Note: the PDK is modified. The flow below ran on ASAP7 with modified .lib files, in which the cells' delays, pin capacitances and power were randomly rescaled. The results are therefore not those of the original ASAP7. The other PDK files (.lef, .gds, wire RC) are unchanged.

[config.mk]
export PLATFORM = asap7
export DESIGN_NAME = fetch_decode_buffer
export DESIGN_NICKNAME = d
export VERILOG_FILES = /design/src/rtl/fetch_decode_buffer.sv
export SDC_FILE = /design/constraint.sdc
export NUM_CORES = 1
export LEC_CHECK = 0
export BC_NLDM_LIB_FILES = /design/modified/asap7sc7p5t_AO_RVT_FF_nldm_211120.lib /design/modified/asap7sc7p5t_INVBUF_RVT_FF_nldm_220122.lib /design/modified/asap7sc7p5t_OA_RVT_FF_nldm_211120.lib /design/modified/asap7sc7p5t_SIMPLE_RVT_FF_nldm_211120.lib /design/modified/asap7sc7p5t_SEQ_RVT_FF_nldm_220123.lib
export BUFFER_PORTS_ARGS = -buffer_cell BUFx3_ASAP7_75t_R
export CAP_MARGIN = 20
export CORE_MARGIN = 1
export CORE_UTILIZATION = 60
export CORNER = BC
export CTS_BUF_LIST = BUFx8_ASAP7_75t_R
export CTS_CLUSTER_DIAMETER = 20
export DETAILED_ROUTE_END_ITERATION = 16
export PLACE_DENSITY = 0.95
export SYNTH_ARGS = -nofsm -noshare
export SYNTH_HDL_FRONTEND = slang
export SYNTH_SLANG_ARGS = --single-unit
[constraint.sdc]
# times in ps, capacitances in fF
create_clock -name clk -period 830 [get_ports clk]
set_input_delay 41.5 -clock clk [delete_from_list [all_inputs] [get_ports clk]]
set_output_delay 41.5 -clock clk [all_outputs]
set_load 5 [all_outputs]
[src/rtl/fetch_decode_buffer.sv]
// fetch_decode_buffer: IF/ID boundary FIFO. It captures completed fetches,
// acknowledges the fetcher, and presents the selected 32-bit instruction
// half to the decoder through a valid/ready handshake. It also owns the
// sequential fetch PC.
module fetch_decode_buffer #(
    parameter int          DEPTH    = 2,
    parameter logic [63:0] RESET_PC = 64'h0
) (
    input  logic                       clk,
    input  logic                       reset,
    input  logic                       fetcher_done,
    input  logic [63:0]                instruction_in,
    input  logic [63:0]                fetch_address,
    input  logic                       jump_reset,
    input  logic [63:0]                jump_target,
    output logic                       if_id_pipeline_valid,
    output logic [63:0]                pc_current,
    output logic                       id_valid,
    output logic [31:0]                id_instruction,
    output logic [63:0]                id_pc,
    input  logic                       id_ready,
    output logic [$clog2(DEPTH):0]     occupancy
);

    localparam int PW = $clog2(DEPTH);
    localparam int CW = PW + 1;
    localparam logic [CW-1:0] FULL_COUNT = CW'(DEPTH);

    logic [63:0]   r_word [DEPTH];
    logic [63:0]   r_addr [DEPTH];
    logic [PW-1:0] r_wrPtr;
    logic [PW-1:0] r_rdPtr;
    logic [CW-1:0] r_count;
    logic          r_ack;
    logic [63:0]   r_pc;

    logic          w_pop;
    logic          w_push;
    logic [63:0]   w_headWord;
    logic [63:0]   w_headAddr;

    // The pop is derived from the registered count, so id_ready only steers
    // state at the edge; the acknowledge stays purely registered.
    assign w_pop  = id_valid && id_ready;

    // The acknowledge term blocks a second capture while the fetcher is still
    // lowering done, and a pop can make room in a full FIFO for this push.
    assign w_push = fetcher_done && !r_ack && !jump_reset &&
                    ((r_count < FULL_COUNT) || w_pop);

    assign w_headWord = r_word[r_rdPtr];
    assign w_headAddr = r_addr[r_rdPtr];

    assign id_valid             = (r_count != '0);
    assign id_instruction       = w_headAddr[2] ? w_headWord[63:32] : w_headWord[31:0];
    assign id_pc                = w_headAddr;
    assign occupancy            = r_count;
    assign if_id_pipeline_valid = r_ack;
    assign pc_current           = r_pc;

    // Entry storage. Contents are don't-care after reset or a flush, so the
    // array is left unreset.
    always_ff @(posedge clk) begin
        if (w_push) begin
            r_word[r_wrPtr] <= instruction_in;
            r_addr[r_wrPtr] <= fetch_address;
        end
    end

    // Pointers, count, acknowledge and PC. A flush wins over both push and pop.
    always_ff @(posedge clk or posedge reset) begin
        if (reset) begin
            r_wrPtr <= '0;
            r_rdPtr <= '0;
            r_count <= '0;
            r_ack   <= 1'b0;
            r_pc    <= RESET_PC;
        end else if (jump_reset) begin
            r_wrPtr <= '0;
            r_rdPtr <= '0;
            r_count <= '0;
            r_ack   <= 1'b0;
            r_pc    <= jump_target;
        end else begin
            r_ack <= w_push;
            if (w_push) begin
                r_wrPtr <= r_wrPtr + 1'b1;
                r_pc    <= fetch_address + 64'd4;
            end
            if (w_pop) begin
                r_rdPtr <= r_rdPtr + 1'b1;
            end
            case ({w_push, w_pop})
                2'b10:   r_count <= r_count + 1'b1;
                2'b01:   r_count <= r_count - 1'b1;
                default: r_count <= r_count;
            endcase
        end
    end

endmodule
[asap7_excerpts/config.mk]
# Some lines of asap7/config.mk
# The design's config.mk overrides what is set with ?=.
export DONT_USE_CELLS          = *x1p*_ASAP7* *xp*_ASAP7*
export DONT_USE_CELLS          += SDF* ICG*
export IO_PLACER_H             ?= M4
export IO_PLACER_V             ?= M5
export MIN_ROUTING_LAYER       ?= M2
export MIN_CLK_ROUTING_LAYER   ?= M4
export MAX_ROUTING_LAYER       ?= M7
[asap7_excerpts/tech.lef]
# Some lines of asap7/lef/asap7_tech_1x_201209.lef
LAYER M1
  TYPE ROUTING ;
  DIRECTION VERTICAL ;
  PITCH 0.036 ;
  WIDTH 0.018 ;
END M1
LAYER M2
  TYPE ROUTING ;
  DIRECTION HORIZONTAL ;
  WIDTH 0.018 ;
  PITCH 0.045 0.036 ;
END M2
LAYER M3
  TYPE ROUTING ;
  DIRECTION VERTICAL ;
  PITCH 0.036 ;
  WIDTH 0.018 ;
END M3
LAYER M4
  TYPE ROUTING ;
  DIRECTION HORIZONTAL ;
  PITCH 0.048 ;
  WIDTH 0.024 ;
END M4
LAYER M5
  TYPE ROUTING ;
  DIRECTION VERTICAL ;
  PITCH 0.048 ;
  WIDTH 0.024 ;
END M5
LAYER M6
  TYPE ROUTING ;
  DIRECTION HORIZONTAL ;
  PITCH 0.064 ;
  WIDTH 0.032 ;
END M6
LAYER M7
  TYPE ROUTING ;
  DIRECTION VERTICAL ;
  PITCH 0.064 ;
  WIDTH 0.032 ;
  TYPE ROUTING ;
  DIRECTION VERTICAL ;
END M7
# Some lines of asap7/lef/asap7sc7p5t_28_R_1x_220121a.lef
SITE asap7sc7p5t
  CLASS CORE ;
  SIZE 0.054 BY 0.270 ;
END asap7sc7p5t
[asap7_excerpts/setRC.tcl]
# Some lines of asap7/setRC.tcl
# Resistance in kohm and capacitance in fF, per um of wire. Final timing uses extracted values instead.
set_layer_rc -layer M2 -resistance 4.62311E-02 -capacitance 1.84542E-01
set_layer_rc -layer M3 -resistance 3.63251E-02 -capacitance 1.53955E-01
set_layer_rc -layer M4 -resistance 2.03083E-02 -capacitance 1.89434E-01
set_layer_rc -layer M5 -resistance 1.93005E-02 -capacitance 1.71593E-01
set_layer_rc -layer M6 -resistance 1.18619E-02 -capacitance 1.76146E-01
set_layer_rc -layer M7 -resistance 1.25311E-02 -capacitance 1.47030E-01
set_wire_rc -signal -resistance 3.23151E-02 -capacitance 1.73323E-01
set_wire_rc -clock -resistance 5.13971E-02 -capacitance 1.44549E-01
[asap7_excerpts/modified/cells.lib]
/* modified .lib (not the original values) */
/* Excerpt of the modified library that the flow read. It holds, for a selection of cell families,
   the type with the most total area after synthesis (run 1). It also covers part of the worst setup
   path after layout (run 1). Delay tables are given for some arcs of that path, cut to the rows and
   columns near its slews and loads. Further tables are examples, with their first few index points
   only. All files have the units and conditions of the first. Everything else is left out. */
/* /design/modified/asap7sc7p5t_AO_RVT_FF_nldm_211120.lib (modified) */
library (asap7sc7p5t_AO_RVT_FF_nldm_211120) {
  delay_model : table_lookup;
  capacitive_load_unit (1,ff);
  leakage_power_unit : "1pW";
  time_unit : "1ps";
  voltage_unit : "1V";
  input_threshold_pct_fall : 50;
  input_threshold_pct_rise : 50;
  nom_voltage : 0.77;
  output_threshold_pct_fall : 50;
  output_threshold_pct_rise : 50;
  slew_lower_threshold_pct_fall : 10;
  slew_lower_threshold_pct_rise : 10;
  slew_upper_threshold_pct_fall : 90;
  slew_upper_threshold_pct_rise : 90;
  lu_table_template (delay_template_7x7_x1) {
    variable_1 : input_net_transition;
    variable_2 : total_output_net_capacitance;
  }
  power_lut_template (power_template_7x7_x1) {
    variable_1 : input_transition_time;
    variable_2 : total_output_net_capacitance;
  }
  cell (AO21x1_ASAP7_75t_R) {
    area : 0.08748;
    leakage_power () {
      value : 91.8569;
    }
    pin (Y) {
      direction : output;
      function : "(A1 * A2) + (B)";
      max_capacitance : 46.08;
      internal_power () {
        related_pin : "B";
        when : "(!A1 * !A2)";
        rise_power (power_template_7x7_x1) {
          index_1 ("5, 10");
          index_2 ("0.72, 1.44, 2.88");
          values ( \
            "0.0934222, 0.0978173, 0.101629", \
            "0.0889365, 0.092553, 0.096498" \
          );
        }
      }
    }
    pin (A1) {
      direction : input;
      capacitance : 0.651008;
    }
    pin (A2) {
      direction : input;
      capacitance : 0.665882;
    }
    pin (B) {
      direction : input;
      capacitance : 0.666186;
    }
  }
  cell (AOI211x1_ASAP7_75t_R) {
    area : 0.17496;
    pin (Y) {
      direction : output;
      function : "(!A1 * !B * !C) + (!A2 * !B * !C)";
      max_capacitance : 46.08;
      timing () {
        related_pin : "A1";
        timing_sense : negative_unate;
        timing_type : combinational;
        cell_fall (delay_template_7x7_x1) {
          index_1 ("20, 40");
          index_2 ("11.52, 23.04");
          values ( \
            "47.9281, 85.9789", \
            "51.2804, 89.2632" \
          );
        }
      }
    }
    pin (A1) {
      direction : input;
      capacitance : 0.961558;
    }
    pin (A2) {
      direction : input;
      capacitance : 1.04685;
    }
    pin (B) {
      direction : input;
      capacitance : 1.02383;
    }
    pin (C) {
      direction : input;
      capacitance : 1.11266;
    }
  }
}
/* /design/modified/asap7sc7p5t_INVBUF_RVT_FF_nldm_220122.lib (modified) */
library (asap7sc7p5t_INVBUF_RVT_FF_nldm_211120) {
  lu_table_template (delay_template_7x7_x1) {
    variable_1 : input_net_transition;
    variable_2 : total_output_net_capacitance;
  }
  cell (BUFx2_ASAP7_75t_R) {
    area : 0.0729;
    leakage_power () {
      value : 107.853;
    }
    pin (Y) {
      direction : output;
      function : "A";
      max_capacitance : 92.16;
      timing () {
        related_pin : "A";
        timing_sense : positive_unate;
        timing_type : combinational;
        cell_rise (delay_template_7x7_x1) {
          index_1 ("10, 20");
          index_2 ("1.44, 2.88");
          values ( \
            "22.8563, 26.5242", \
            "27.2012, 30.8463" \
          );
        }
      }
    }
    pin (A) {
      direction : input;
      capacitance : 0.571272;
    }
  }
  cell (INVx1_ASAP7_75t_R) {
    area : 0.04374;
    leakage_power () {
      value : 39.4656;
    }
    pin (Y) {
      direction : output;
      function : "!A";
      max_capacitance : 46.08;
    }
    pin (A) {
      direction : input;
      capacitance : 0.752088;
    }
  }
  cell (INVx2_ASAP7_75t_R) {
    area : 0.05832;
    pin (Y) {
      direction : output;
      function : "!A";
      max_capacitance : 92.16;
      timing () {
        related_pin : "A";
        timing_sense : negative_unate;
        timing_type : combinational;
        cell_rise (delay_template_7x7_x1) {
          index_1 ("20, 40, 80");
          index_2 ("1.44, 2.88, 5.76");
          values ( \
            "8.42413, 11.4882, 16.1557", \
            "11.1976, 15.2501, 21.5833", \
            "15.0373, 20.5675, 29.0018" \
          );
        }
      }
    }
    pin (A) {
      direction : input;
      capacitance : 1.4525;
    }
  }
}
/* /design/modified/asap7sc7p5t_OA_RVT_FF_nldm_211120.lib (modified) */
library (asap7sc7p5t_OA_RVT_FF_nldm_211120) {
  lu_table_template (delay_template_7x7_x1) {
    variable_1 : input_net_transition;
    variable_2 : total_output_net_capacitance;
  }
  cell (OA21x2_ASAP7_75t_R) {
    area : 0.10206;
    leakage_power () {
      value : 145.623;
    }
    pin (Y) {
      direction : output;
      function : "(A1 * B) + (A2 * B)";
      max_capacitance : 92.16;
      timing () {
        related_pin : "A1";
        timing_sense : positive_unate;
        timing_type : combinational;
        cell_rise (delay_template_7x7_x1) {
          index_1 ("5, 10, 20");
          index_2 ("1.44, 2.88");
          values ( \
            "15.7801, 18.3333", \
            "17.2546, 19.8084", \
            "20.0816, 22.6091" \
          );
        }
      }
    }
    pin (A1) {
      direction : input;
      capacitance : 0.581256;
    }
    pin (A2) {
      direction : input;
      capacitance : 0.609581;
    }
    pin (B) {
      direction : input;
      capacitance : 0.598142;
    }
  }
}
/* /design/modified/asap7sc7p5t_SIMPLE_RVT_FF_nldm_211120.lib (modified) */
library (asap7sc7p5t_SIMPLE_RVT_FF_nldm_250407) {
  lu_table_template (delay_template_7x7) {
    variable_1 : input_net_transition;
    variable_2 : total_output_net_capacitance;
  }
  power_lut_template (power_template_7x7) {
    variable_1 : input_transition_time;
    variable_2 : total_output_net_capacitance;
  }
  cell (AND3x1_ASAP7_75t_R) {
    area : 0.08748;
    cell_leakage_power : 75.4443;
    leakage_power () {
      value : 75.4443;
    }
    pin (Y) {
      direction : output;
      function : "(A * B * C)";
      max_capacitance : 46.08;
      timing () {
        related_pin : "A";
        timing_sense : positive_unate;
        timing_type : combinational;
        cell_rise (delay_template_7x7) {
          index_1 ("5, 10");
          index_2 ("0.72, 1.44");
          values ( \
            "13.6292, 15.8443", \
            "14.7158, 16.9186" \
          );
        }
      }
    }
    pin (A) {
      direction : input;
      capacitance : 0.718654;
    }
    pin (B) {
      direction : input;
      capacitance : 0.673692;
    }
    pin (C) {
      direction : input;
      capacitance : 0.709959;
    }
  }
  cell (NAND2x1_ASAP7_75t_R) {
    area : 0.08748;
    cell_leakage_power : 94.1994;
    leakage_power () {
      value : 94.1994;
    }
    pin (Y) {
      direction : output;
      function : "(!A) + (!B)";
      max_capacitance : 46.08;
      timing () {
        related_pin : "A";
        timing_sense : negative_unate;
        timing_type : combinational;
        cell_rise (delay_template_7x7) {
          index_1 ("5, 10");
          index_2 ("0.72, 1.44, 2.88");
          values ( \
            "9.46103, 11.9038, 16.6521", \
            "11.4607, 13.918, 18.6987" \
          );
        }
      }
    }
    pin (A) {
      direction : input;
      capacitance : 0.971082;
    }
    pin (B) {
      direction : input;
      capacitance : 0.972495;
    }
  }
  cell (NOR2x1_ASAP7_75t_R) {
    area : 0.08748;
    cell_leakage_power : 46.3316;
    leakage_power () {
      value : 46.3316;
    }
    pin (Y) {
      direction : output;
      function : "(!A * !B)";
      max_capacitance : 46.08;
      timing () {
        related_pin : "B";
        timing_sense : negative_unate;
        timing_type : combinational;
        cell_rise (delay_template_7x7) {
          index_1 ("40, 80, 160, 320");
          index_2 ("1.44, 2.88");
          values ( \
            "22.8098, 31.615", \
            "29.1872, 40.8115", \
            "37.6497, 52.6783", \
            "48.8177, 68.3594" \
          );
        }
      }
      internal_power () {
        related_pin : "B";
        rise_power (power_template_7x7) {
          index_1 ("5, 10");
          index_2 ("0.72, 1.44, 2.88");
          values ( \
            "0.49536, 0.506808, 0.516015", \
            "0.482633, 0.492126, 0.504637" \
          );
        }
      }
    }
    pin (A) {
      direction : input;
      capacitance : 1.27464;
    }
    pin (B) {
      direction : input;
      capacitance : 1.2919;
    }
  }
  cell (OR2x2_ASAP7_75t_R) {
    area : 0.08748;
    pin (Y) {
      direction : output;
      function : "(A) + (B)";
      max_capacitance : 92.16;
      timing () {
        related_pin : "B";
        timing_sense : positive_unate;
        timing_type : combinational;
        cell_fall (delay_template_7x7) {
          index_1 ("80, 160");
          index_2 ("23.04, 46.08");
          values ( \
            "57.4781, 83.2876", \
            "66.4405, 92.3621" \
          );
        }
      }
    }
    pin (A) {
      direction : input;
      capacitance : 0.562637;
    }
    pin (B) {
      direction : input;
      capacitance : 0.560601;
    }
  }
  cell (OR3x1_ASAP7_75t_R) {
    area : 0.08748;
    cell_leakage_power : 63.3418;
    leakage_power () {
      value : 63.3418;
    }
    pin (Y) {
      direction : output;
      function : "(A) + (B) + (C)";
      max_capacitance : 46.08;
    }
    pin (A) {
      direction : input;
      capacitance : 0.640621;
    }
    pin (B) {
      direction : input;
      capacitance : 0.600923;
    }
    pin (C) {
      direction : input;
      capacitance : 0.633343;
    }
  }
  cell (TIEHIx1_ASAP7_75t_R) {
    area : 0.04374;
    cell_leakage_power : 0.735119;
    leakage_power () {
      value : 0.735119;
    }
    pin (H) {
      direction : output;
      function : "1";
    }
  }
  cell (XOR2x2_ASAP7_75t_R) {
    area : 0.16038;
    cell_leakage_power : 141.948;
    leakage_power () {
      value : 141.948;
    }
    pin (Y) {
      direction : output;
      function : "(A * !B) + (!A * B)";
      max_capacitance : 92.16;
      timing () {
        related_pin : "A";
        timing_sense : non_unate;
        timing_type : combinational;
        cell_rise (delay_template_7x7) {
          index_1 ("5, 10");
          index_2 ("1.44, 2.88, 5.76");
          values ( \
            "35.6758, 39.6685, 46.4653", \
            "37.9419, 41.9411, 48.7365" \
          );
        }
      }
    }
    pin (A) {
      direction : input;
      capacitance : 1.19499;
    }
    pin (B) {
      direction : input;
      capacitance : 1.29809;
    }
  }
}
/* /design/modified/asap7sc7p5t_SEQ_RVT_FF_nldm_220123.lib (modified) */
library (asap7sc7p5t_SEQ_RVT_FF_nldm_220123) {
  lu_table_template (delay_template_7x7) {
    variable_1 : input_net_transition;
    variable_2 : total_output_net_capacitance;
  }
  power_lut_template (passive_power_template_7x1) {
    variable_1 : input_transition_time;
  }
  cell (DFFASRHQNx1_ASAP7_75t_R) {
    area : 0.37908;
    pin (QN) {
      direction : output;
      function : "IQN";
      max_capacitance : 46.08;
      timing () {
        related_pin : "CLK";
        timing_sense : non_unate;
        timing_type : rising_edge;
        cell_fall (delay_template_7x7) {
          index_1 ("10, 20");
          index_2 ("2.88, 5.76, 11.52");
          values ( \
            "73.8906, 88.6251, 112.394", \
            "78.1816, 92.9169, 116.682" \
          );
        }
      }
    }
    pin (CLK) {
      direction : input;
      capacitance : 0.568562;
    }
    pin (D) {
      direction : input;
      capacitance : 0.704475;
    }
    pin (RESETN) {
      direction : input;
      capacitance : 0.907287;
    }
    pin (SETN) {
      direction : input;
      capacitance : 1.31584;
    }
    ff (IQN,IQNN) {
      clear : "!SETN";
      clocked_on : "CLK";
      next_state : "!D";
      preset : "!RESETN";
    }
  }
  cell (DFFHQNx1_ASAP7_75t_R) {
    area : 0.2916;
    leakage_power () {
      value : 180.838;
    }
    pin (QN) {
      direction : output;
      function : "IQN";
      max_capacitance : 46.08;
    }
    pin (CLK) {
      direction : input;
      capacitance : 0.589871;
      internal_power () {
        when : "(!D * !QN)";
        fall_power (passive_power_template_7x1) {
          index_1 ("5, 10");
          values ( \
            "0.737237, 0.731286" \
          );
        }
      }
    }
    pin (D) {
      direction : input;
      capacitance : 0.702125;
    }
    ff (IQN,IQNN) {
      clocked_on : "CLK";
      next_state : "!D";
    }
  }
}
Results with the modified .lib:
* After elaboration in Yosys (flattened, before gate mapping) *
Memories as Yosys holds them, arrays and structs flattened.
Index checks and enable logic that the tools add are counted.

storage, ports and cells
  output and inout bits = 164
  memories = 2
  bits in writable memories = 256
  bits in registers = 69
  input port bits = 197
  word-level logic and storage cells = 38

memories
  memory  depth  bits a word  read ports  clocked after Yosys merged registers in  wr ports  RTL line  text
  r_addr  2      64           1           0                                        1         30        logic [63:0] r_addr [DEPTH];
  r_word  2      64           1           0                                        1         29        logic [63:0] r_word [DEPTH];

cells by class
  reduce and logical (&&, ||, !) cells = 11
  magnitude comparators = 1
  add/sub/neg operators = 5
  eq/ne operators = 2
  multiplexer cells = 12

operators by type and width
  cell                     number
  $mux W64                 2
  $add A64 B3 Y64 const B  1
  $mux W32                 1
  $mux W1                  7
  $reduce_bool A2 Y1       3
  $logic_and A1 B1 Y1      4
  $pmux W2 S2              1
  $reduce_bool A3 Y1       1
  $add A1 B1 Y1 const B    2
  $add A2 B1 Y2 const B    1
  $eq A2 B1 Y1 const B     1
  $eq A2 B2 Y1 const B     1
  $logic_not A1 Y1         2
  $lt A2 B2 Y1 const B     1
  $mux W2                  1
  $sub A2 B1 Y2 const B    1
  $logic_or A1 B1 Y1       1

* Logic depth before layout (Yosys ltp) *
Gate-level depths: netlist (run 1).

  depth after elaboration = 7
  mapped depth = 9
  gate-level depth less buffers = 6

* Least setup slack after synthesis (run 1) *
OpenSTA, ideal clock, no wires.

  path kind = flip-flop to flip-flop
  from = register r_count[1], in the netlist occupancy[1]
  to = register r_pc[12], in the netlist pc_current[12]
  clock period less this slack = 299.0 ps
  setup time = 22.7 ps
  data arrival time = 276.3 ps
  data required time = 807.3 ps
  buffers on the path = 3
  setup slack = 531.0 ps
  stages on the path, launching flop included = 9
  cell sequence = DFFASRHQNx1 > INVx2 > AOI211x1 > OR2x2 > BUFx2 > BUFx3 > BUFx3 > NOR2x1 > AO221x1

between the ends
  cells in the longest elaborated chain, start to end = 5
  elaborated cells between the ends (all ways) = 6
  those cells by class = 1 x order compare; 5 x reduce/logical

ends and longest elaborated chain
  what                                                  RTL line  text
  start, declared                                       33        logic [CW-1:0] r_count;
  start signal, assigned                                94        2'b10: r_count <= r_count + 1'b1;
  start signal, assigned                                95        2'b01: r_count <= r_count - 1'b1;
  start signal, assigned                                96        default: r_count <= r_count;
  branches (longest 2 deep; another with $lt A2 B2 Y1)  --
  $logic_or A1 B1 Y1 (*)                                49        ((r_count < FULL_COUNT) || w_pop);
  $logic_and A1 B1 Y1 (*)                               48        assign w_push = fetcher_done && !r_ack && !jump_reset &&
  $reduce_bool A2 Y1 (no source line) (*)               --
  end signal, assigned                                  83        r_pc <= jump_target;
  end signal, assigned                                  88        r_pc <= fetch_address + 64'd4;
  end, declared                                         35        logic [63:0] r_pc;

Every way passes the cells marked *.
A chain may end at the register's enable or synchronous reset.

* Worst setup path after layout (run 1) *
  from = register r_count[1], in the netlist occupancy[1]
  to = register r_pc[9], in the netlist pc_current[9]

Same word-level chain as after synthesis.

* Cells and area after synthesis (run 1), for the excerpt's cell types *
instances and area
  library cell      number  total area (um2)
  DFFHQNx1          256     74.650
  AO21x1            321     28.081
  NOR2x1            313     27.381
  DFFASRHQNx1       69      26.157
  INVx1             176     7.698
  BUFx2             102     7.436
  OA21x2            67      6.838
  NAND2x1           78      6.823
  AND3x1            73      6.386
  XOR2x2            39      6.255
  AOI211x1          33      5.774
  OR3x1             10      0.875
  OR2x2             1       0.087
  INVx2             1       0.058
  TIEHIx1           1       0.044
  other types (17)  245     29.539
  total             1785    234.082

* Cell delays on the worst setup path of the routed design (run 1) *
Loads are pin plus wire capacitance. Wire resistance can move a delay away from a plain table lookup.

start of the path
  path kind = flip-flop to flip-flop
  clock arrival at the launching flip-flop = 107.1 ps

arcs
  library cell  pins       transitions   wire delay to the input (ps)  input slew (ps)  fanout  load capacitance (fF)  arc delay (ps)  output arrival (ps)
  DFFASRHQNx1   CLK to QN  rise to fall  0.0                           19.8             5       5.77                   92.5            199.6
  INVx2         A to Y     fall to rise  0.4                           63.7             3       3.13                   18.9            219.0
  AOI211x1      A1 to Y    rise to fall  0.2                           23.6             20      20.92                  74.0            293.3
  BUFx3         A to Y     fall to fall  12.8                          177.6            30      25.78                  92.7            398.8
  OR2x2         B to Y     fall to fall  1.4                           82.7             26      41.82                  71.7            471.9
  BUFx3         A to Y     fall to fall  3.8                           116.7            31      48.71                  104.2           579.9
  NOR2x1        B to Y     fall to rise  11.0                          152.8            1       1.95                   41.9            632.9
  AO221x1       C to Y     rise to rise  0.5                           58.8             1       1.48                   22.2            655.5
  BUFx2         A to Y     rise to rise  0.2                           13.4             1       0.96                   23.1            678.8

at the end point
  data arrival time = 678.9 ps
  data required time = 919.5 ps
  setup slack = 240.6 ps

Results with the modified .lib:
==> results.yml, run 1 <==
detailed_routing:
  dr.first_iter.drc_count: 830
  drt_wl_total_mm: 9.04
  avgViaCountPerCell: 7.99
  dr.pass1.iters: 4
  drc: 0
  postRouteAntennaNets: 0
  vias: 23996
  wire_per_inst_um: 3.01
worst_setup_path:
  worstSetupPathType: "reg2reg"
  arrival_ps: 679
  worstPathMaxFanout: 31
  cp-start-kind: "flop"
  worstPathRequired_ps: 920
  cp-end-kind: "flop"
final_layout:
  nets: 3031
  seqCellArea_um2: 101
  final_common_cell: "BUFx2"
  fin_util: 0.844
  layout_common_cells: "BUFx2 (709), BUFx3 (370), AO21x1 (321), NOR2x1 (313), DFFHQNx1 (254)"
  syn2layout_area_growth_pct: 38.2
  n_antenna_cell: 0
  final_cell_area_um2: 324
  fill_cells: 1067
  multi_input_area_um2: 114
  drive_gt1_frac: 0.458
place:
  numPortBuffers: 360
  placed_cell_area_um2: 262
  gp_congestion: 0.601
  dp_hpwl_mm: 4.04
logic_synthesis:
  synth_top_area_frac: 0.319
  yosysTopAreaCell: "DFFHQNx1"
  ys_seq_area_frac: 0.431
  synth_cells: 1785
  synth_seq_cells: 325
  yosys.cell_types.count: 32
  avgSynthCellArea_um2: 0.131
  synth.area.top_cells: "DFFHQNx1 (32%), AO21x1 (12%), NOR2x1 (12%)"
  netlist_area_um2: 234
  yosysWarningCount: 1
cts:
  cts_resized: 0
  clock_latency_ps: 107
  cts_sinks: 325
  cts-buffers-inserted: 40
  h-tree-depth: 2
  cts_tree: "built"
  clockBufferDepth: 3
  clkTransAtPathRegs_ps: 21
  root_buffer: "BUFx8"
worst_hold_path:
  hp-class: "in2reg"
power_and_ir_drop:
  p_leak_nw: 215
  seqPwrFrac: 0.406
  p_int_mw: 1.59
  ir_worst_vdd_mv: 2.80
  swShare: 0.363
  p_sw_mw: 0.909
  powerDensity_nw_per_um2: 7740
  pwr-share-comb: 0.386
  power.share.clock: 0.207
timing:
  final-setup-viol-count: 0
  fin_skew_ps: 6.46
  slew_viol_final: 0
  hold_violations: 0
  min_period_over_period: 0.710
  fmax_ghz: 1.70
  rsz0062_at_grt: "no"
  setup_tns_ps: 0
  period_needed_ps: 589
  worst_pin_slew_ps: 299
  maxSlewHeadroom: 0.0661
run:
  drv_cap: 0
global_route:
  grt_pass1_wl_mm: 11.1
  grt_max_degree: 150
  overflow: 0
  grtUsageTotal: 0.182
  grt_pass1_vias: 19972
floorplanning:
  start_util: 0.611
  die_w_um: 21.8
  rows: 72
  coreArea_um2: 383
  die-height_um: 21.8
  io_pins: 361
  die_area_um2: 473
status:
  status: "complete, no violations"
==> final timing paths <==
| check | slack, ps | cells after the start | to | from |
|---|---|---|---|---|
| worst max-delay path | 241 | 8 | pc_current[9] | occupancy[1] |
| worst min-delay path | 4 | 5 | pc_current[47] | jump_target[47] |
| worst max register to register | 241 | 8 | pc_current[9] | occupancy[1] |
| worst min register to register | 58 | 2 | r_word[0][2] | r_word[0][2] |
| max in group asynchronous | 746 | 5 | pc_current[50] | reset |
| min in group asynchronous | 17 | 5 | pc_current[15] | reset |
==> cell families after synthesis <==
logic type,after synthesis,share of synthesized area
other,1,0.000187
and+or+nand+nor,587,0.226
buffers and inverters,323,0.0849
DFF,325,0.431
AOI/OAI and AO/OA,488,0.215
xor gates and xnor gates,61,0.0425
==> per-layer routing <==
layer | up-vias | GRT usage | wire length [um]
M1 | 7948 | - | -
M2 | 11981 | 0.361 | 2180
M3 | 3384 | 0.384 | 4580
M4 | 671 | 0.0708 | 1590
M5 | 8 | 0.0744 | 664
M6 | 4 | 0 | 4
M7 | - | 0 | 9
==> synth_stat cells, drive strengths merged <==
cell	instances
AO21	321
NOR2	313
DFFHQN	256
INV	177
BUF	146
NAND2	78
AND3	75
DFFASRHQN	69
OA21	67
AO221	65
AND4	50
XOR2	50
AND2	44
AOI211	33
AND5	16
XNOR2	11
OR3	10
AOI21	1
OAI21	1
OR2	1
TIEHI	1
==> repair_timing <==
| item | CTS | global route |
|---|---|---|
| hold buffers | 461 | 248 |
| setup buffers | 0 | 0 |
| endpoints found under the hold margin | 343 | 185 |
==> power by group through the flow <==
stage	Combinational [mW]	Sequential, mW	Clock (mW)
floorplan	0.565	0.992	0
global placement	0.730	1.02	0
detailed placement	0.741	1.02	0
CTS	0.850	1.00	0.500
global route	0.983	1.02	0.529
finish	0.967	1.02	0.518
==> state kept, by name (all words and copies together), names as in the netlist <==
register / cells
pc_current: 64
if_id_pipeline_valid: 1
r_wrPtr: 1
occupancy: 2
r_rdPtr: 1
r_addr: 128
r_word: 128
==> worst max-delay path, stage by stage (launching register included) <==
cell and delay, ps:
DFFASRHQNx1 92, INVx2 19, AOI211x1 74, BUFx3 93, OR2x2 72, BUFx3 104, NOR2x1 42, AO221x1 22
BUFx2 23
==> layout make-up <==
cell class                      instances  share of cell area
Clock buffer                           45              0.0243
Tap cell                              144              0.0130
Sequential cell                       325               0.312
Clock inverter                         22             0.00320
Inverter                              177              0.0240
Timing Repair Buffer                 1085               0.264
Multi-Input combinational cell       1136               0.351
Tie cell                               69             0.00933
==> per-stage QoR <==
| step | power, mW | cells | hold slack, ps | worst slack [ps] |
|---|---|---|---|---|
| 6_report | 2.50 | 3003 | 3.64 | 241 |
| 5_1_grt | 2.53 | 3003 | -0.332 | 235 |
| 4_1_cts | 2.35 | 2753 | -52.5 | 282 |
| 3_5_place_dp | 1.76 | 2225 | 51.7 | 306 |
| 3_3_place_gp | 1.75 | 2225 | 51.1 | 312 |
| 2_1_floorplan | 1.56 | 1853 | 38.5 | 531 |
Note: power is estimated with default switching activity, not from simulation.
==> run 2: changes to the inputs <==
--- a/config.mk
+++ b/config.mk
@@ -9,7 +9,7 @@
 export BUFFER_PORTS_ARGS = -buffer_cell BUFx3_ASAP7_75t_R
 export CAP_MARGIN = 20
 export CORE_MARGIN = 1
-export CORE_UTILIZATION = 60
+export CORE_UTILIZATION = 58
 export CORNER = BC
 export CTS_BUF_LIST = BUFx8_ASAP7_75t_R
 export CTS_CLUSTER_DIAMETER = 20
==> constraint.sdc (replaced) <==
# times in ps, capacitances in fF
create_clock -name clk -period 560 [get_ports clk]
set_input_delay 28 -clock clk [delete_from_list [all_inputs] [get_ports clk]]
set_output_delay 28 -clock clk [all_outputs]
set_load 5 [all_outputs]
Results with the modified .lib:
==> results.yml, run 2 (same netlist as run 1, synthesis figures left out) <==
detailed_routing:
  avgViaCountPerCell: 7.89
  postRouteAntennaNets: 0
  drc: 0
  highest_layer: "M7"
  vias: 24926
  route.m3.wl_mm: 4.76
  m2_length_mm: 2.22
  drt_wl_total_mm: 9.54
  wire_per_inst_um: 3.02
  m4RoutedLength_mm: 1.67
  dr.pass1.iters: 5
  dr.first_iter.drc_count: 760
cts:
  clockBufferDepth: 3
  cts-buffers-inserted: 40
  cts_resized: 0
  clkTransAtPathRegs_ps: 21
  clock_latency_ps: 110
  root_buffer: "BUFx8"
  cts_sinks: 325
  cts_tree: "built"
  h-tree-depth: 2
place:
  numPortBuffers: 360
  gp_congestion: 0.602
  dp_hpwl_mm: 4.06
  placed_cell_area_um2: 263
power_and_ir_drop:
  seqPwrFrac: 0.397
  powerDensity_nw_per_um2: 11300
  ir_worst_vdd_mv: 4.96
  power.share.clock: 0.212
  p_sw_mw: 1.38
  p_int_mw: 2.41
  swShare: 0.364
  p_leak_nw: 223
  pwr-share-comb: 0.392
  finalPower_mw: 3.78
floorplanning:
  rows: 74
  coreArea_um2: 400
  die_area_um2: 488
  die-height_um: 22.1
  io_pins: 361
  die_w_um: 22.1
  start_util: 0.585
worst_setup_path:
  arrival_ps: 474
  slowest_stage: "DFFHQNx3"
  cpPeakStageDelay_ps: 142
  critical_path_buf_inv_count: 2
  worstPathMaxFanout: 37
  worstSetupPathType: "reg2out"
  worstPathRequired_ps: 532
  path_cells: "BUFx3 > NOR2x1 > AO21x1 > AO21x1 > BUFx3"
  cp-end-kind: "output pin"
  crit_family: "flip-flops"
  cp-start-kind: "flop"
timing:
  rsz0062_at_grt: "no"
  setup_tns_ps: 0
  fmax_ghz: 1.99
  period_needed_ps: 502
  final-setup-viol-count: 0
  worst_pin_slew_ps: 374
  fin_skew_ps: 7.63
  maxSlewHeadroom: -0.170
  holdWs_ps: 3.07
  slew_viol_final: 41
  hold_violations: 0
  min_period_over_period: 0.897
global_route:
  grt_max_degree: 144
  grt_pass1_vias: 20248
  grtUsageTotal: 0.182
  grt_pass1_wl_mm: 11.2
  overflow: 0
status:
  status: "complete, but fails checks"
  failed_checks: "max-slew violations"
run:
  drv_cap: 0
worst_hold_path:
  hp-class: "in2reg"
final_layout:
  layout_common_cells: "BUFx2 (845), BUFx3 (375), AO21x1 (321), NOR2x1 (313), DFFHQNx1 (254)"
  nets: 3175
  n_antenna_cell: 0
  syn2layout_area_growth_pct: 43.0
  final_cell_area_um2: 335
  final_common_cell: "BUFx2"
  drive_gt1_frac: 0.484
[run 2: cell type report]
class	count	area, um2
sequential	325	101
tie	69	3.02
clock inverter	27	1.31
inverter	177	7.77
multi-input combinational	1136	114
fill	1061	65.5
clock buffer	47	8.22
tap	148	4.32
timing repair buffer	1229	95.7
[run 2: worst paths after layout]
kind                                  start                 to  slack, ps  depth (start not counted)
min in group asynchronous             reset      pc_current[2]          9                          6
hold reg to reg                r_word[0][9]       r_word[0][9]         59                          2
setup / recovery               r_addr[0][2]  id_instruction[6]         58                          5
max in group asynchronous             reset     pc_current[30]        501                          6
hold / removal             fetch_address[6]       r_addr[0][6]          3                          5
setup reg to reg               occupancy[1]      r_addr[0][50]        112                          7
[run 2: repair_timing]
item | in CTS | in global routing
setup buffers | 0 | 0
hold buffers | 463 | 383
endpoints found under the hold margin | 364 | 293
[run 2: layer usage]
metal	vias up	global-route usage
M1	8244	-
M2	12184	0.349
M3	3592	0.401
M4	876	0.0705
M5	24	0.0633
M6	6	0
M7	-	0
[run 2: worst reg2reg max path, stage delays in order (launching register included)]
cell	delay, ps
DFFASRHQNx1	92
INVx2	18
AOI211x1	28
AND2x4	54
BUFx3	177
NOR2x1	31
AO21x1	13
BUFx2	22
[run 2: through the flow]
| step | setup slack, ps | util | std cells |
|---|---|---|---|
| after floorplan | 261 | - | 1853 |
| after global placement | 206 | 0.658 | 2238 |
| after detailed placement | 197 | 0.658 | 2238 |
| after CTS | 91.0 | 0.766 | 2775 |
| after global routing | 59.6 | 0.836 | 3158 |
| final | 57.7 | 0.836 | 3158 |
[run 2: power by group through the flow]
stage,Sequential (mW),Combinational (mW),Clock (mW)
after floorplan,1.47,0.837,0
after global placement,1.50,1.09,0
after detailed placement,1.50,1.11,0
after CTS,1.47,1.26,0.773
after global routing,1.50,1.51,0.812
final,1.50,1.48,0.801
==> run 3: changes to the inputs <==
--- a/config.mk
+++ b/config.mk
@@ -14,7 +14,7 @@
 export CTS_BUF_LIST = BUFx8_ASAP7_75t_R
 export CTS_CLUSTER_DIAMETER = 20
 export DETAILED_ROUTE_END_ITERATION = 16
-export PLACE_DENSITY = 0.95
+export PLACE_DENSITY = 0.82
 export SYNTH_ARGS = -nofsm -noshare
 export SYNTH_HDL_FRONTEND = slang
 export SYNTH_SLANG_ARGS = --single-unit
Results with the modified .lib:
==> results.yml, run 3 (same netlist as run 1, synthesis figures left out) <==
cts:
  clockBufferDepth: 3
  root_buffer: "BUFx8"
  cts_sinks: 325
  clock_latency_ps: 106
  cts_resized: 0
  cts_tree: "built"
  h-tree-depth: 2
  cts-buffers-inserted: 41
  clkTransAtPathRegs_ps: 19
timing:
  slew_viol_final: 34
  min_period_over_period: 0.873
  holdWs_ps: -4.20
  fin_ws_ps: 71.1
  setup_tns_ps: 0
  fmax_ghz: 2.05
  maxSlewHeadroom: -0.0766
  rsz0062_at_grt: "no"
  hold_violations: 2
  final-setup-viol-count: 0
  period_needed_ps: 489
  worst_pin_slew_ps: 344
  fin_skew_ps: 4.41
run:
  drv_cap: 0
place:
  dp_hpwl_mm: 3.96
  gp_congestion: 0.580
  numPortBuffers: 360
  post-place-ws_ps: 171
floorplanning:
  coreArea_um2: 400
  die-height_um: 22.1
  rows: 74
  die_w_um: 22.1
  die_area_um2: 488
  io_pins: 361
  start_util: 0.585
detailed_routing:
  postRouteAntennaNets: 0
  drt_wl_total_mm: 7.75
  vias: 22721
  avgViaCountPerCell: 7.19
  dr.pass1.iters: 6
  dr.first_iter.drc_count: 687
  wire_per_inst_um: 2.45
  drc: 0
status:
  failed_checks: "negative hold slack, max-slew violations"
  status: "complete, but fails checks"
final_layout:
  layout_common_cells: "BUFx2 (844), BUFx3 (374), AO21x1 (321), NOR2x1 (313), DFFHQNx1 (254)"
  multi_input_area_um2: 114
  drive_gt1_frac: 0.486
  seqCellArea_um2: 101
  n_antenna_cell: 0
  final_common_cell: "BUFx2"
  nets: 3176
  syn2layout_area_growth_pct: 43.5
  fill_cells: 1319
worst_setup_path:
  cp-end-kind: "output pin"
  worstSetupPathType: "reg2out"
  worstPathMaxFanout: 96
  cp-start-kind: "flop"
  worstPathRequired_ps: 532
  slowest_stage: "DFFASRHQNx1"
  arrival_ps: 461
  cpPeakStageDelay_ps: 85
  path_cells: "BUFx6f > NAND2x1 > OA21x2 > BUFx3"
global_route:
  grt_pass1_vias: 18693
  grt_pass1_wl_mm: 9.69
  grtUsageTotal: 0.154
  overflow: 0
  grt_max_degree: 107
power_and_ir_drop:
  ir_worst_vdd_mv: 3.94
  p_leak_nw: 225
  powerDensity_nw_per_um2: 11100
worst_hold_path:
  hp-class: "in2async"
## run 3: changes by cell type in the layout (fill, tap and decap cells not counted)
cell,change
BUFx16f,+3
BUFx2,-1
BUFx3,-1
BUFx8,+1
INVx1,-5
INVx2,+1
INVx3,+2
INVx6,+1
## run 3: repair_timing
item,in CTS,in global routing
setup buffers,0,0
setup endpoints to repair,0,0
hold endpoints to repair,358,290
hold buffers,463,381
## run 3: routing by layer
| layer | vias to the layer above | part of all wire | wire, um | track usage |
|---|---|---|---|---|
| M7 | - | 0.00065 | 5 | 0 |
| M6 | 4 | 0.00052 | 4 | 0 |
| M5 | 8 | 0.068 | 525 | 0.0468 |
| M4 | 492 | 0.15 | 1180 | 0.0560 |
| M3 | 2423 | 0.51 | 3920 | 0.318 |
| M2 | 11550 | 0.27 | 2120 | 0.330 |
| M1 | 8244 | - | - | - |
## run 3: worst paths after layout
kind                              startpoint              to  slack (ps)  cells after the start
max                                  r_rdPtr       id_pc[30]          71                      4
min in group clk           instruction_in[1]    r_word[0][1]         0.6                      6
min reg2reg                     r_word[0][9]    r_word[0][9]          58                      2
min                                    reset  pc_current[62]          -4                      5
max in group asynchronous              reset  pc_current[26]         491                      5
max reg2reg                     occupancy[1]   r_word[1][19]         143                      7
## run 3: area by class of cell
type	instances	area share
Multi-Input combinational cell	1136	0.338
Sequential cell	325	0.300
Timing Repair Buffer	1229	0.287
Clock buffer	49	0.0255
Inverter	177	0.0231
Tap cell	148	0.0129
Tie cell	69	0.00899
Clock inverter	26	0.00421
## run 3: worst max-delay path, delay by kind of cell (launching register included)
family / cells / cell delay (ps)
AOI/OAI and AO/OA: 1 / 23
and+or+nand+nor: 1 / 62
DFF: 1 / 85
buffers and inverters: 2 / 82
## run 3: through the flow
| stage | power [mW] | util | cell area, um2 | hold WS (ps) | std cells |
|---|---|---|---|---|---|
| after global placement | 2.60 | 0.658 | 263 | 43.5 | 2237 |
| after CTS | 3.53 | 0.767 | 307 | -68.7 | 2775 |
| final | 3.72 | 0.839 | 336 | -4.20 | 3159 |
| after floorplan | 2.31 | - | 237 | 25.0 | 1853 |
| after global routing | 3.80 | 0.839 | 336 | -2.65 | 3159 |
| after detailed placement | 2.61 | 0.658 | 263 | 43.7 | 2237 |
## run 3: report_power, final
group	switching [mW]	internal, mW
clock network	0.369	0.443
registers	0.217	1.26
logic	0.709	0.728
